[src/rtl/bip_debug_controller.sv]
// Host command sequencer for the BIP core: gates the CPU clock enable for RUN/STEP,
// pulses a soft reset on CLR, and streams a 6-byte PC/ACC/CNT report over the UART.
module bip_debug_controller #(
    parameter int PC_W   = 11,
    parameter int DATA_W = 16,
    parameter int CNT_W  = 16
) (
    input  logic              clk,
    input  logic              reset,
    input  logic              rx_done,
    input  logic [7:0]        rx_data,
    output logic              tx_start,
    output logic [7:0]        tx_data,
    input  logic              tx_done,
    input  logic              cpu_halt,
    input  logic [PC_W-1:0]   cpu_pc,
    input  logic [DATA_W-1:0] cpu_acc,
    output logic              cpu_enable,
    output logic              cpu_rst,
    output logic              busy
);

    localparam logic [7:0] CMD_RUN  = 8'h01;
    localparam logic [7:0] CMD_STEP = 8'h02;
    localparam logic [7:0] CMD_CLR  = 8'h03;
    localparam logic [2:0] LAST_IDX = 3'd5;

    typedef enum logic [2:0] {
        S_IDLE,
        S_RUN,
        S_STEP,
        S_CLR,
        S_SNAP,
        S_SEND,
        S_WAIT_TX
    } state_t;

    state_t             r_state;
    state_t             w_next;
    logic               r_halted;
    logic [CNT_W-1:0]   r_cnt;
    logic [2:0]         r_idx;
    logic [15:0]        r_rep_pc;
    logic [15:0]        r_rep_acc;
    logic [15:0]        r_rep_cnt;
    logic               w_enable;

    assign w_enable   = ((r_state == S_RUN) || (r_state == S_STEP)) && !cpu_halt && !r_halted;
    assign cpu_enable = w_enable;
    assign cpu_rst    = (r_state == S_CLR);
    assign tx_start   = (r_state == S_SEND);
    assign busy       = (r_state != S_IDLE);

    // Report bytes go out most-significant first: PC, ACC, CNT.
    always_comb begin
        case (r_idx)
            3'd0:    tx_data = r_rep_pc[15:8];
            3'd1:    tx_data = r_rep_pc[7:0];
            3'd2:    tx_data = r_rep_acc[15:8];
            3'd3:    tx_data = r_rep_acc[7:0];
            3'd4:    tx_data = r_rep_cnt[15:8];
            default: tx_data = r_rep_cnt[7:0];
        endcase
    end

    always_comb begin
        // NOTE: default first so every path assigns w_next and no latch is inferred.
        w_next = r_state;
        case (r_state)
            S_IDLE: begin
                if (rx_done) begin
                    case (rx_data)
                        CMD_RUN:  w_next = r_halted ? S_SNAP : S_RUN;
                        CMD_STEP: w_next = r_halted ? S_SNAP : S_STEP;
                        CMD_CLR:  w_next = S_CLR;
                        default:  w_next = S_IDLE;
                    endcase
                end
            end
            S_RUN:     if (cpu_halt) w_next = S_SNAP;
            S_STEP:    w_next = S_SNAP;
            S_CLR:     w_next = S_SNAP;
            S_SNAP:    w_next = S_SEND;
            S_SEND:    w_next = S_WAIT_TX;
            S_WAIT_TX: if (tx_done) w_next = (r_idx == LAST_IDX) ? S_IDLE : S_SEND;
            default:   w_next = S_IDLE;
        endcase
    end

    always_ff @(posedge clk or negedge reset) begin
        if (!reset) begin
            r_state   <= S_IDLE;
            r_halted  <= 1'b0;
            r_cnt     <= '0;
            r_idx     <= '0;
            // NOTE: the report registers feed tx_data directly, so they are reset to give tx_data=0.
            r_rep_pc  <= '0;
            r_rep_acc <= '0;
            r_rep_cnt <= '0;
        end else begin
            // NOTE: non-blocking assignments keep every register update on the same clock edge.
            r_state <= w_next;
            case (r_state)
                S_RUN, S_STEP: begin
                    if (w_enable && (r_cnt != '1)) r_cnt <= r_cnt + 1'b1;
                    if (cpu_halt) r_halted <= 1'b1;
                end
                S_CLR: begin
                    r_cnt    <= '0;
                    r_halted <= 1'b0;
                end
                S_SNAP: begin
                    r_rep_pc  <= 16'(cpu_pc);
                    r_rep_acc <= 16'(cpu_acc);
                    r_rep_cnt <= 16'(r_cnt);
                    r_idx     <= '0;
                end
                S_WAIT_TX: begin
                    if (tx_done && (r_idx != LAST_IDX)) r_idx <= r_idx + 1'b1;
                end
                default: ;
            endcase
        end
    end

endmodule
[config.mk]
export PLATFORM = asap7
export DESIGN_NAME = bip_debug_controller
export DESIGN_NICKNAME = d
export VERILOG_FILES = /design/src/rtl/bip_debug_controller.sv
export SDC_FILE = /design/constraint.sdc
export NUM_CORES = 1
export LEC_CHECK = 0
export BUFFER_PORTS_ARGS = -buffer_cell BUFx2_ASAP7_75t_R
export CAP_MARGIN = 40
export CORE_AREA = 1 1 14.3 14.5
export CORNER = TC
export CTS_CLUSTER_DIAMETER = 8
export DETAILED_ROUTE_END_ITERATION = 16
export DIE_AREA = 0 0 15.3 15.5
export PLACE_DENSITY = 0.51
export SLEW_MARGIN = 5
export SYNTH_ARGS = -nofsm -noshare
export SYNTH_HDL_FRONTEND = slang
export SYNTH_SLANG_ARGS = --single-unit
export TNS_END_PERCENT = 5
[constraint.sdc]
# times in ps, capacitances in fF
create_clock -name clk -period 840 [get_ports clk]
set_input_delay 0 -clock clk [delete_from_list [all_inputs] [get_ports clk]]
set_output_delay 0 -clock clk [all_outputs]
set_load 3 [all_outputs]
[asap7_excerpts/config.mk]
# Some lines of asap7/config.mk
# The design's config.mk overrides what is set with ?=.
export DONT_USE_CELLS          = *x1p*_ASAP7* *xp*_ASAP7*
export DONT_USE_CELLS          += SDF* ICG*
export MIN_ROUTING_LAYER       ?= M2
export MIN_CLK_ROUTING_LAYER   ?= M4
export MAX_ROUTING_LAYER       ?= M7
[asap7_excerpts/tech.lef]
# Some lines of asap7/lef/asap7_tech_1x_201209.lef
LAYER M2
  TYPE ROUTING ;
  DIRECTION HORIZONTAL ;
  WIDTH 0.018 ;
  PITCH 0.045 0.036 ;
END M2
LAYER M3
  TYPE ROUTING ;
  DIRECTION VERTICAL ;
  PITCH 0.036 ;
  WIDTH 0.018 ;
END M3
LAYER M4
  TYPE ROUTING ;
  DIRECTION HORIZONTAL ;
  PITCH 0.048 ;
  WIDTH 0.024 ;
END M4
LAYER M5
  TYPE ROUTING ;
  DIRECTION VERTICAL ;
  PITCH 0.048 ;
  WIDTH 0.024 ;
END M5
LAYER M6
  TYPE ROUTING ;
  DIRECTION HORIZONTAL ;
  PITCH 0.064 ;
  WIDTH 0.032 ;
END M6
LAYER M7
  TYPE ROUTING ;
  DIRECTION VERTICAL ;
  PITCH 0.064 ;
  WIDTH 0.032 ;
  TYPE ROUTING ;
  DIRECTION VERTICAL ;
END M7
# Some lines of asap7/lef/asap7sc7p5t_28_R_1x_220121a.lef
SITE asap7sc7p5t
  CLASS CORE ;
  SIZE 0.054 BY 0.270 ;
END asap7sc7p5t
[asap7_excerpts/setRC.tcl]
# Some lines of asap7/setRC.tcl
# kohm/um and fF/um, for estimates until the routed wires are extracted.
set_layer_rc -layer M2 -resistance 4.62311E-02 -capacitance 1.84542E-01
set_layer_rc -layer M3 -resistance 3.63251E-02 -capacitance 1.53955E-01
set_layer_rc -layer M4 -resistance 2.03083E-02 -capacitance 1.89434E-01
set_layer_rc -layer M5 -resistance 1.93005E-02 -capacitance 1.71593E-01
set_layer_rc -layer M6 -resistance 1.18619E-02 -capacitance 1.76146E-01
set_layer_rc -layer M7 -resistance 1.25311E-02 -capacitance 1.47030E-01
set_wire_rc -signal -resistance 3.23151E-02 -capacitance 1.73323E-01
set_wire_rc -clock -resistance 5.13971E-02 -capacitance 1.44549E-01
[asap7_excerpts/cells.lib]
/* Excerpt of the cell library that the flow read, with its values unchanged. Cells: for some kinds
   of gate, the type with the most total area after synthesis. It also covers part of the worst
   setup path after synthesis. Some of that path's arcs have their delay table, in full. Of an arc's
   conditions, only those that set its delay on the path are kept. All files have the units and
   conditions of the first. Other cells, attributes and tables are omitted. */
/* asap7/lib/NLDM/asap7sc7p5t_AO_RVT_TT_nldm_211120.lib.gz */
library (asap7sc7p5t_AO_RVT_TT_nldm_211120) {
  delay_model : table_lookup;
  capacitive_load_unit (1,ff);
  leakage_power_unit : "1pW";
  time_unit : "1ps";
  voltage_unit : "1V";
  nom_temperature : 25;
  nom_voltage : 0.7;
  operating_conditions (PVT_0P7V_25C) {
    process : 1;
    temperature : 25;
    voltage : 0.7;
  }
  cell (AO21x1_ASAP7_75t_R) {
    area : 0.08748;
    leakage_power () {
      value : 121.333;
    }
    pin (Y) {
      direction : output;
      function : "(A1 * A2) + (B)";
    }
    pin (A1) {
      direction : input;
      capacitance : 0.556025;
    }
    pin (A2) {
      direction : input;
      capacitance : 0.57002;
    }
    pin (B) {
      direction : input;
      capacitance : 0.570737;
    }
  }
}
/* asap7/lib/NLDM/asap7sc7p5t_INVBUF_RVT_TT_nldm_220122.lib.gz */
library (asap7sc7p5t_INVBUF_RVT_TT_nldm_211120) {
  lu_table_template (delay_template_7x7_x1) {
    variable_1 : input_net_transition;
    variable_2 : total_output_net_capacitance;
  }
  cell (BUFx3_ASAP7_75t_R) {
    area : 0.08748;
    pin (Y) {
      direction : output;
      function : "A";
      timing () {
        related_pin : "A";
        timing_sense : positive_unate;
        timing_type : combinational;
        cell_fall (delay_template_7x7_x1) {
          index_1 ("5, 10, 20, 40, 80, 160, 320");
          index_2 ("1.44, 2.88, 5.76, 11.52, 23.04, 46.08, 92.16");
          values ( \
            "16.6395, 18.8667, 22.6254, 29.2754, 41.9648, 67.0208, 116.975", \
            "18.3329, 20.5664, 24.3236, 30.9962, 43.6936, 68.7655, 118.733", \
            "22.0225, 24.2364, 27.9728, 34.4761, 47.1618, 72.2073, 122.171", \
            "28.2286, 30.5576, 34.4179, 41.1153, 53.6814, 78.6843, 128.637", \
            "36.802, 39.3076, 43.3931, 50.3196, 63.009, 88.0221, 137.98", \
            "48.5232, 51.374, 55.7983, 62.9923, 75.8811, 100.929, 150.946", \
            "64.3952, 67.6884, 72.6856, 80.5673, 93.6845, 118.575, 168.232" \
          );
        }
      }
    }
    pin (A) {
      direction : input;
      capacitance : 0.62959;
    }
  }
}
/* asap7/lib/NLDM/asap7sc7p5t_SEQ_RVT_TT_nldm_220123.lib */
library (asap7sc7p5t_SEQ_RVT_TT_nldm_220123) {
  cell (DFFASRHQNx1_ASAP7_75t_R) {
    area : 0.37908;
    leakage_power () {
      value : 288.555;
    }
    pin (QN) {
      direction : output;
      function : "IQN";
    }
    pin (CLK) {
      direction : input;
      capacitance : 0.462899;
    }
    pin (D) {
      direction : input;
      capacitance : 0.561679;
    }
    pin (RESETN) {
      direction : input;
      capacitance : 0.73979;
    }
    pin (SETN) {
      direction : input;
      capacitance : 1.07945;
    }
    ff (IQN,IQNN) {
      clear : "!SETN";
      clocked_on : "CLK";
      next_state : "!D";
      preset : "!RESETN";
    }
  }
}
/* asap7/lib/NLDM/asap7sc7p5t_SIMPLE_RVT_TT_nldm_211120.lib.gz */
library (asap7sc7p5t_SIMPLE_RVT_TT_nldm_211120) {
  lu_table_template (delay_template_7x7_x1) {
    variable_1 : input_net_transition;
    variable_2 : total_output_net_capacitance;
  }
  cell (AND2x2_ASAP7_75t_R) {
    area : 0.08748;
    leakage_power () {
      value : 149.786;
    }
    pin (Y) {
      direction : output;
      function : "(A * B)";
    }
    pin (A) {
      direction : input;
      capacitance : 0.483326;
    }
    pin (B) {
      direction : input;
      capacitance : 0.526322;
    }
  }
  cell (NAND2x1_ASAP7_75t_R) {
    area : 0.08748;
    leakage_power () {
      value : 91.2355;
    }
    pin (Y) {
      direction : output;
      function : "(!A) + (!B)";
    }
    pin (A) {
      direction : input;
      capacitance : 0.990183;
    }
    pin (B) {
      direction : input;
      capacitance : 0.990331;
    }
  }
  cell (NOR2x1_ASAP7_75t_R) {
    area : 0.08748;
    leakage_power () {
      value : 82.0628;
    }
    pin (Y) {
      direction : output;
      function : "(!A * !B)";
    }
    pin (A) {
      direction : input;
      capacitance : 1.00136;
    }
    pin (B) {
      direction : input;
      capacitance : 1.01718;
    }
  }
  cell (OR5x1_ASAP7_75t_R) {
    area : 0.11664;
    pin (Y) {
      direction : output;
      function : "(A) + (B) + (C) + (D) + (E)";
      timing () {
        related_pin : "E";
        timing_sense : positive_unate;
        timing_type : combinational;
        cell_fall (delay_template_7x7_x1) {
          index_1 ("5, 10, 20, 40, 80, 160, 320");
          index_2 ("0.72, 1.44, 2.88, 5.76, 11.52, 23.04, 46.08");
          values ( \
            "45.4282, 49.9858, 57.2298, 69.0952, 89.6148, 127.793, 202.651", \
            "46.5301, 51.051, 58.3369, 70.1981, 90.7104, 128.885, 203.747", \
            "48.4148, 52.9409, 60.2208, 72.0801, 92.6114, 130.787, 205.631", \
            "51.6454, 56.1852, 63.4548, 75.3126, 95.836, 134.026, 208.878", \
            "56.4926, 61.1164, 68.4875, 80.4544, 101.062, 139.182, 214.048", \
            "62.7173, 67.5539, 75.1443, 87.3886, 108.389, 146.953, 221.826", \
            "71.0968, 76.2651, 84.3625, 97.1768, 118.579, 157.382, 232.573" \
          );
        }
      }
    }
    pin (A) {
      direction : input;
      capacitance : 0.516661;
    }
    pin (B) {
      direction : input;
      capacitance : 0.469667;
    }
    pin (C) {
      direction : input;
      capacitance : 0.468006;
    }
    pin (D) {
      direction : input;
      capacitance : 0.468636;
    }
    pin (E) {
      direction : input;
      capacitance : 0.505944;
    }
  }
  cell (XOR2x2_ASAP7_75t_R) {
    area : 0.16038;
    pin (Y) {
      direction : output;
      function : "(A * !B) + (!A * B)";
      timing () {
        related_pin : "B";
        timing_sense : negative_unate;
        timing_type : combinational;
        when : "A";
        cell_rise (delay_template_7x7_x1) {
          index_1 ("5, 10, 20, 40, 80, 160, 320");
          index_2 ("1.44, 2.88, 5.76, 11.52, 23.04, 46.08, 92.16");
          values ( \
            "32.5345, 36.3248, 42.84, 54.7157, 77.7193, 123.356, 214.509", \
            "34.2749, 38.0655, 44.5554, 56.4433, 79.4343, 125.095, 216.234", \
            "37.7394, 41.5295, 48.0387, 59.902, 82.9035, 128.555, 219.702", \
            "43.6157, 47.4716, 53.9766, 65.8144, 88.7999, 134.452, 225.6", \
            "52.0016, 55.7896, 62.2897, 74.1808, 97.1982, 142.854, 233.986", \
            "63.9462, 67.7605, 74.2719, 86.1931, 109.219, 154.952, 246.014", \
            "81.2097, 85.0174, 91.5746, 103.507, 126.559, 172.199, 263.328" \
          );
        }
      }
    }
    pin (A) {
      direction : input;
      capacitance : 0.920837;
    }
    pin (B) {
      direction : input;
      capacitance : 0.972031;
    }
  }
}
Use of the excerpt's cells after synthesis.
Cells by type: DFFASRHQNx1 (count 66, area 25.019 µm²); AO21x1 (count 36, area 3.149 µm²); AND2x2 (count 33, area 2.887 µm²); NOR2x1 (count 31, area 2.712 µm²); NAND2x1 (count 18, area 1.575 µm²); XOR2x2 (count 6, area 0.962 µm²); OR5x1 (count 4, area 0.467 µm²); BUFx3 (count 2, area 0.175 µm²); types not in the excerpt (21) (count 154, area 14.988 µm²); all cells (count 350, area 51.934 µm²).

Cell delays on the worst setup path before layout. OpenSTA, ideal clock, no wires.

Kind: register -> register. Launch clock arrival: 0.0 ps.

Arc by arc: DFFASRHQNx1 (timing arc CLK->QN, transitions rise->fall, input transition 0.0 ps, load 3.18 fF, arc delay 66.9 ps); OR5x1 (timing arc D->Y, transitions fall->fall, input transition 40.1 ps, load 0.63 fF, arc delay 50.8 ps); BUFx3 (timing arc A->Y, transitions fall->fall, input transition 15.7 ps, load 4.85 fF, arc delay 25.2 ps); OR4x1 (timing arc D->Y, transitions fall->fall, input transition 15.6 ps, load 2.57 fF, arc delay 48.0 ps); OR5x1 (timing arc E->Y, transitions fall->fall, input transition 26.7 ps, load 0.96 fF, arc delay 51.0 ps); XOR2x2 (timing arc B->Y, transitions fall->rise, input transition 18.2 ps, load 0.53 fF, arc delay 34.7 ps); AND2x2 (timing arc B->Y, transitions rise->rise, input transition 9.3 ps, load 0.56 fF, arc delay 18.6 ps).

Arrival time: 295.3 ps. Data required time: 821.2 ps. Setup slack: 526.0 ps.

==> qor.csv <==
metric,value,unit
status,"finished, final reports clean",
n_fill_cell,900,
grt_pass1_wl,1.802,mm
worstPathArrival,403,ps
viasPerCell,6.084,
leakagePower,46.58,nW
clock_skew,3.721,ps
cts_root_buf,BUFx4,
combPwrFrac,0.482,
report.final.slew_viol_count,0,
num_vias,3967,
synth_most_common_cell,DFFASRHQNx1,
ant_nets,0,
fp.dieH,15.50,µm
core,175.0,µm²
finalHoldViolations,0,
first_pass_iters,3,
postSynthCellCount,350,
synth_ff_type,DFFASRHQNx1,
io_pins,52,
hpwl,797,µm
portBuffers,51,
rr_endpoint,r_idx[2],
switchingPower,0.0001750,W
rows,49,
hold_buffers,87,
die_w,15.30,µm
critPathCaptureType,output pin,
fp.dieArea,237.2,µm²
cts_setup_buffers,0,
area_growth,32.00,%
tns,0,ps
r2r_slack,500,ps
power.share.clock,0.144,
synth_top_area_frac,0.4818,
drive_gt1_frac,0.4278,
p_int,0.0002878,W
rsz0062_at_grt,false,
finalSetupViolCount,0,
maxCapViolCount,0,
grt-ovfl-total,0,
hold_class,input port to asynchronous set/reset pin,
drcViolationCount,0,
power.total,0.0004629,W
grt_use_total,0.05934,
grt_pass1_vias,3734,
yosys_warnings,1,
seq_area_frac_synth,0.4818,
syn-cell-area,51.93,µm²
ys_top_cells_by_count,"DFFASRHQNx1, AO21x1, AND2x2, NOR2x1, INVx1",
critPathLaunchType,register,
drt_iter0_markers,74,
clock_path_buffers,2,
path_max_fanout,24,
synth.largest_area_cell,DFFASRHQNx1,
seq_power_share,0.373,
fin_util,0.3917,
numCtsBuffers,9,
gp_congestion,0.5442,
tightest_slew,193.9,ps
ys_async_sr_fraction,1.000,
max_freq,2483,MHz
ir_drop,0.001582,V
initial_core_util,0.2967,
slew_headroom,0.3942,
crit_type,register to output pin,
reg2reg_depth,5,
syn_area_per_cell,0.1484,µm²
synth_area_leaders,"DFFASRHQNx1, AO21x1, AND2x2",
cts_tree,done,
wire_per_inst,1.706,µm
layout.nets,589,
htreeDepth,3,
p_per_area,6752,nW/µm²
synthDistinctLibCells,29,
antenna_cells,0,
critPathRequiredTime,840,ps
p_sw_frac,0.3781,
cts.reportedPaths.clkPinSlew,21,ps
clock-sinks,66,
r2r-start,r_idx[1],
grt_max_degree,37,
wl,1.112,mm
min_period_over_period,0.4795,
whs,2.696,ps
synth_seq_cells,66,
fin_crit,402.8,ps
ctsResizeCount,0,
clock_latency,62,ps
logic make-up (layout without fill, tap and decap cells):
kind of cell,after synthesis,after routing,share of synthesized area
AOI/OAI and AO/OA,98,98,0.2128
xor gates and xnor gates,9,9,0.02779
buffers and inverters,47,186,0.05081
DFF,66,66,0.4818
other,1,66,0.0008422
and+or+nand+nor,129,129,0.2260
registers in the layout, summed over array words and instances, names as in the netlist:
register / count
r_cnt: 16
r_rep_acc: 16
r_rep_cnt: 16
r_rep_pc: 11
r_idx: 3
r_state: 3
r_halted: 1
placed cells by master (no fill, tap or decap):
master	n
BUFx2	142
DFFASRHQNx1	66
TIEHIx1	66
AO21x1	36
AND2x2	33
NOR2x1	31
INVx1	28
NAND2x1	18
AOI21x1	14
OR3x1	12
OA21x2	11
OR4x1	10
OAI21x1	10
AND3x1	9
OA211x2	9
BUFx4	9
OR2x2	7
OAI22x1	7
AO222x2	6
XOR2x2	6
OR5x1	4
AND4x1	3
XNOR2x2	3
BUFx3	3
NOR3x1	2
BUFx10	2
OA33x2	1
AOI221x1	1
OA31x2	1
OA22x2	1
AO33x2	1
INVx3	1
BUFx16f	1
stage by stage:
step	instances	setup slack, ps	cell area [µm²]
floorplan	415	526.0	54.78
global placement	548	506.9	60.20
detailed placement	549	497.1	60.52
CTS	652	435.4	68.56
global route	652	416.4	68.56
finish	652	437.2	68.56
how the worst max path moves through the flow:
| stage | slack, ps | to | cells after the start | start |
|---|---|---|---|---|
| detailed placement | 497 | r_idx[2] | 5 | r_idx[1] |
| global placement | 507 | r_idx[2] | 5 | r_idx[1] |
| CTS | 435 | tx_data[4] | 5 | r_idx[0] |
| finish | 437 | tx_data[4] | 5 | r_idx[0] |
| global route | 416 | tx_data[7] | 5 | r_idx[0] |
| floorplan | 526 | r_cnt[12] | 6 | r_cnt[3] |
power by group through the flow:
stage	clock network (W)	registers [W]	logic (W)
detailed placement	0	0.000176	0.000196
global route	0.0000714	0.000176	0.000236
global placement	0	0.000175	0.000195
floorplan	0	0.000166	0.000177
finish	0.0000669	0.000173	0.000223
CTS	0.0000681	0.000173	0.000224
per-layer routing:
metal / vias up / track usage / wire, µm
M7: - / 0 / 0
M6: 0 / 0 / 0
M5: 0 / 0.02684 / 46
M4: 38 / 0.01622 / 69
M3: 144 / 0.1088 / 512
M2: 2245 / 0.1412 / 483
M1: 1540 / - / -
cell type report:
class                           count  area (µm²)  area share
Clock buffer                       15       1.618     0.02361
Clock inverter                      1     0.07290    0.001063
Inverter                           28       1.225     0.01786
Multi-Input combinational cell    236       24.23      0.3535
Sequential cell                    66       25.02      0.3650
Tap cell                           98       2.858     0.04168
Tie cell                           66       2.887     0.04211
Timing Repair Buffer              142       10.64      0.1553
worst max-delay path, cell delays in order, from the launching register on:
cell and delay (ps):
DFFASRHQNx1 140, INVx1 71, NAND2x1 39, OAI22x1 18, AO222x2 41, BUFx2 26
Note: power is estimated with default switching activity, not from simulation.
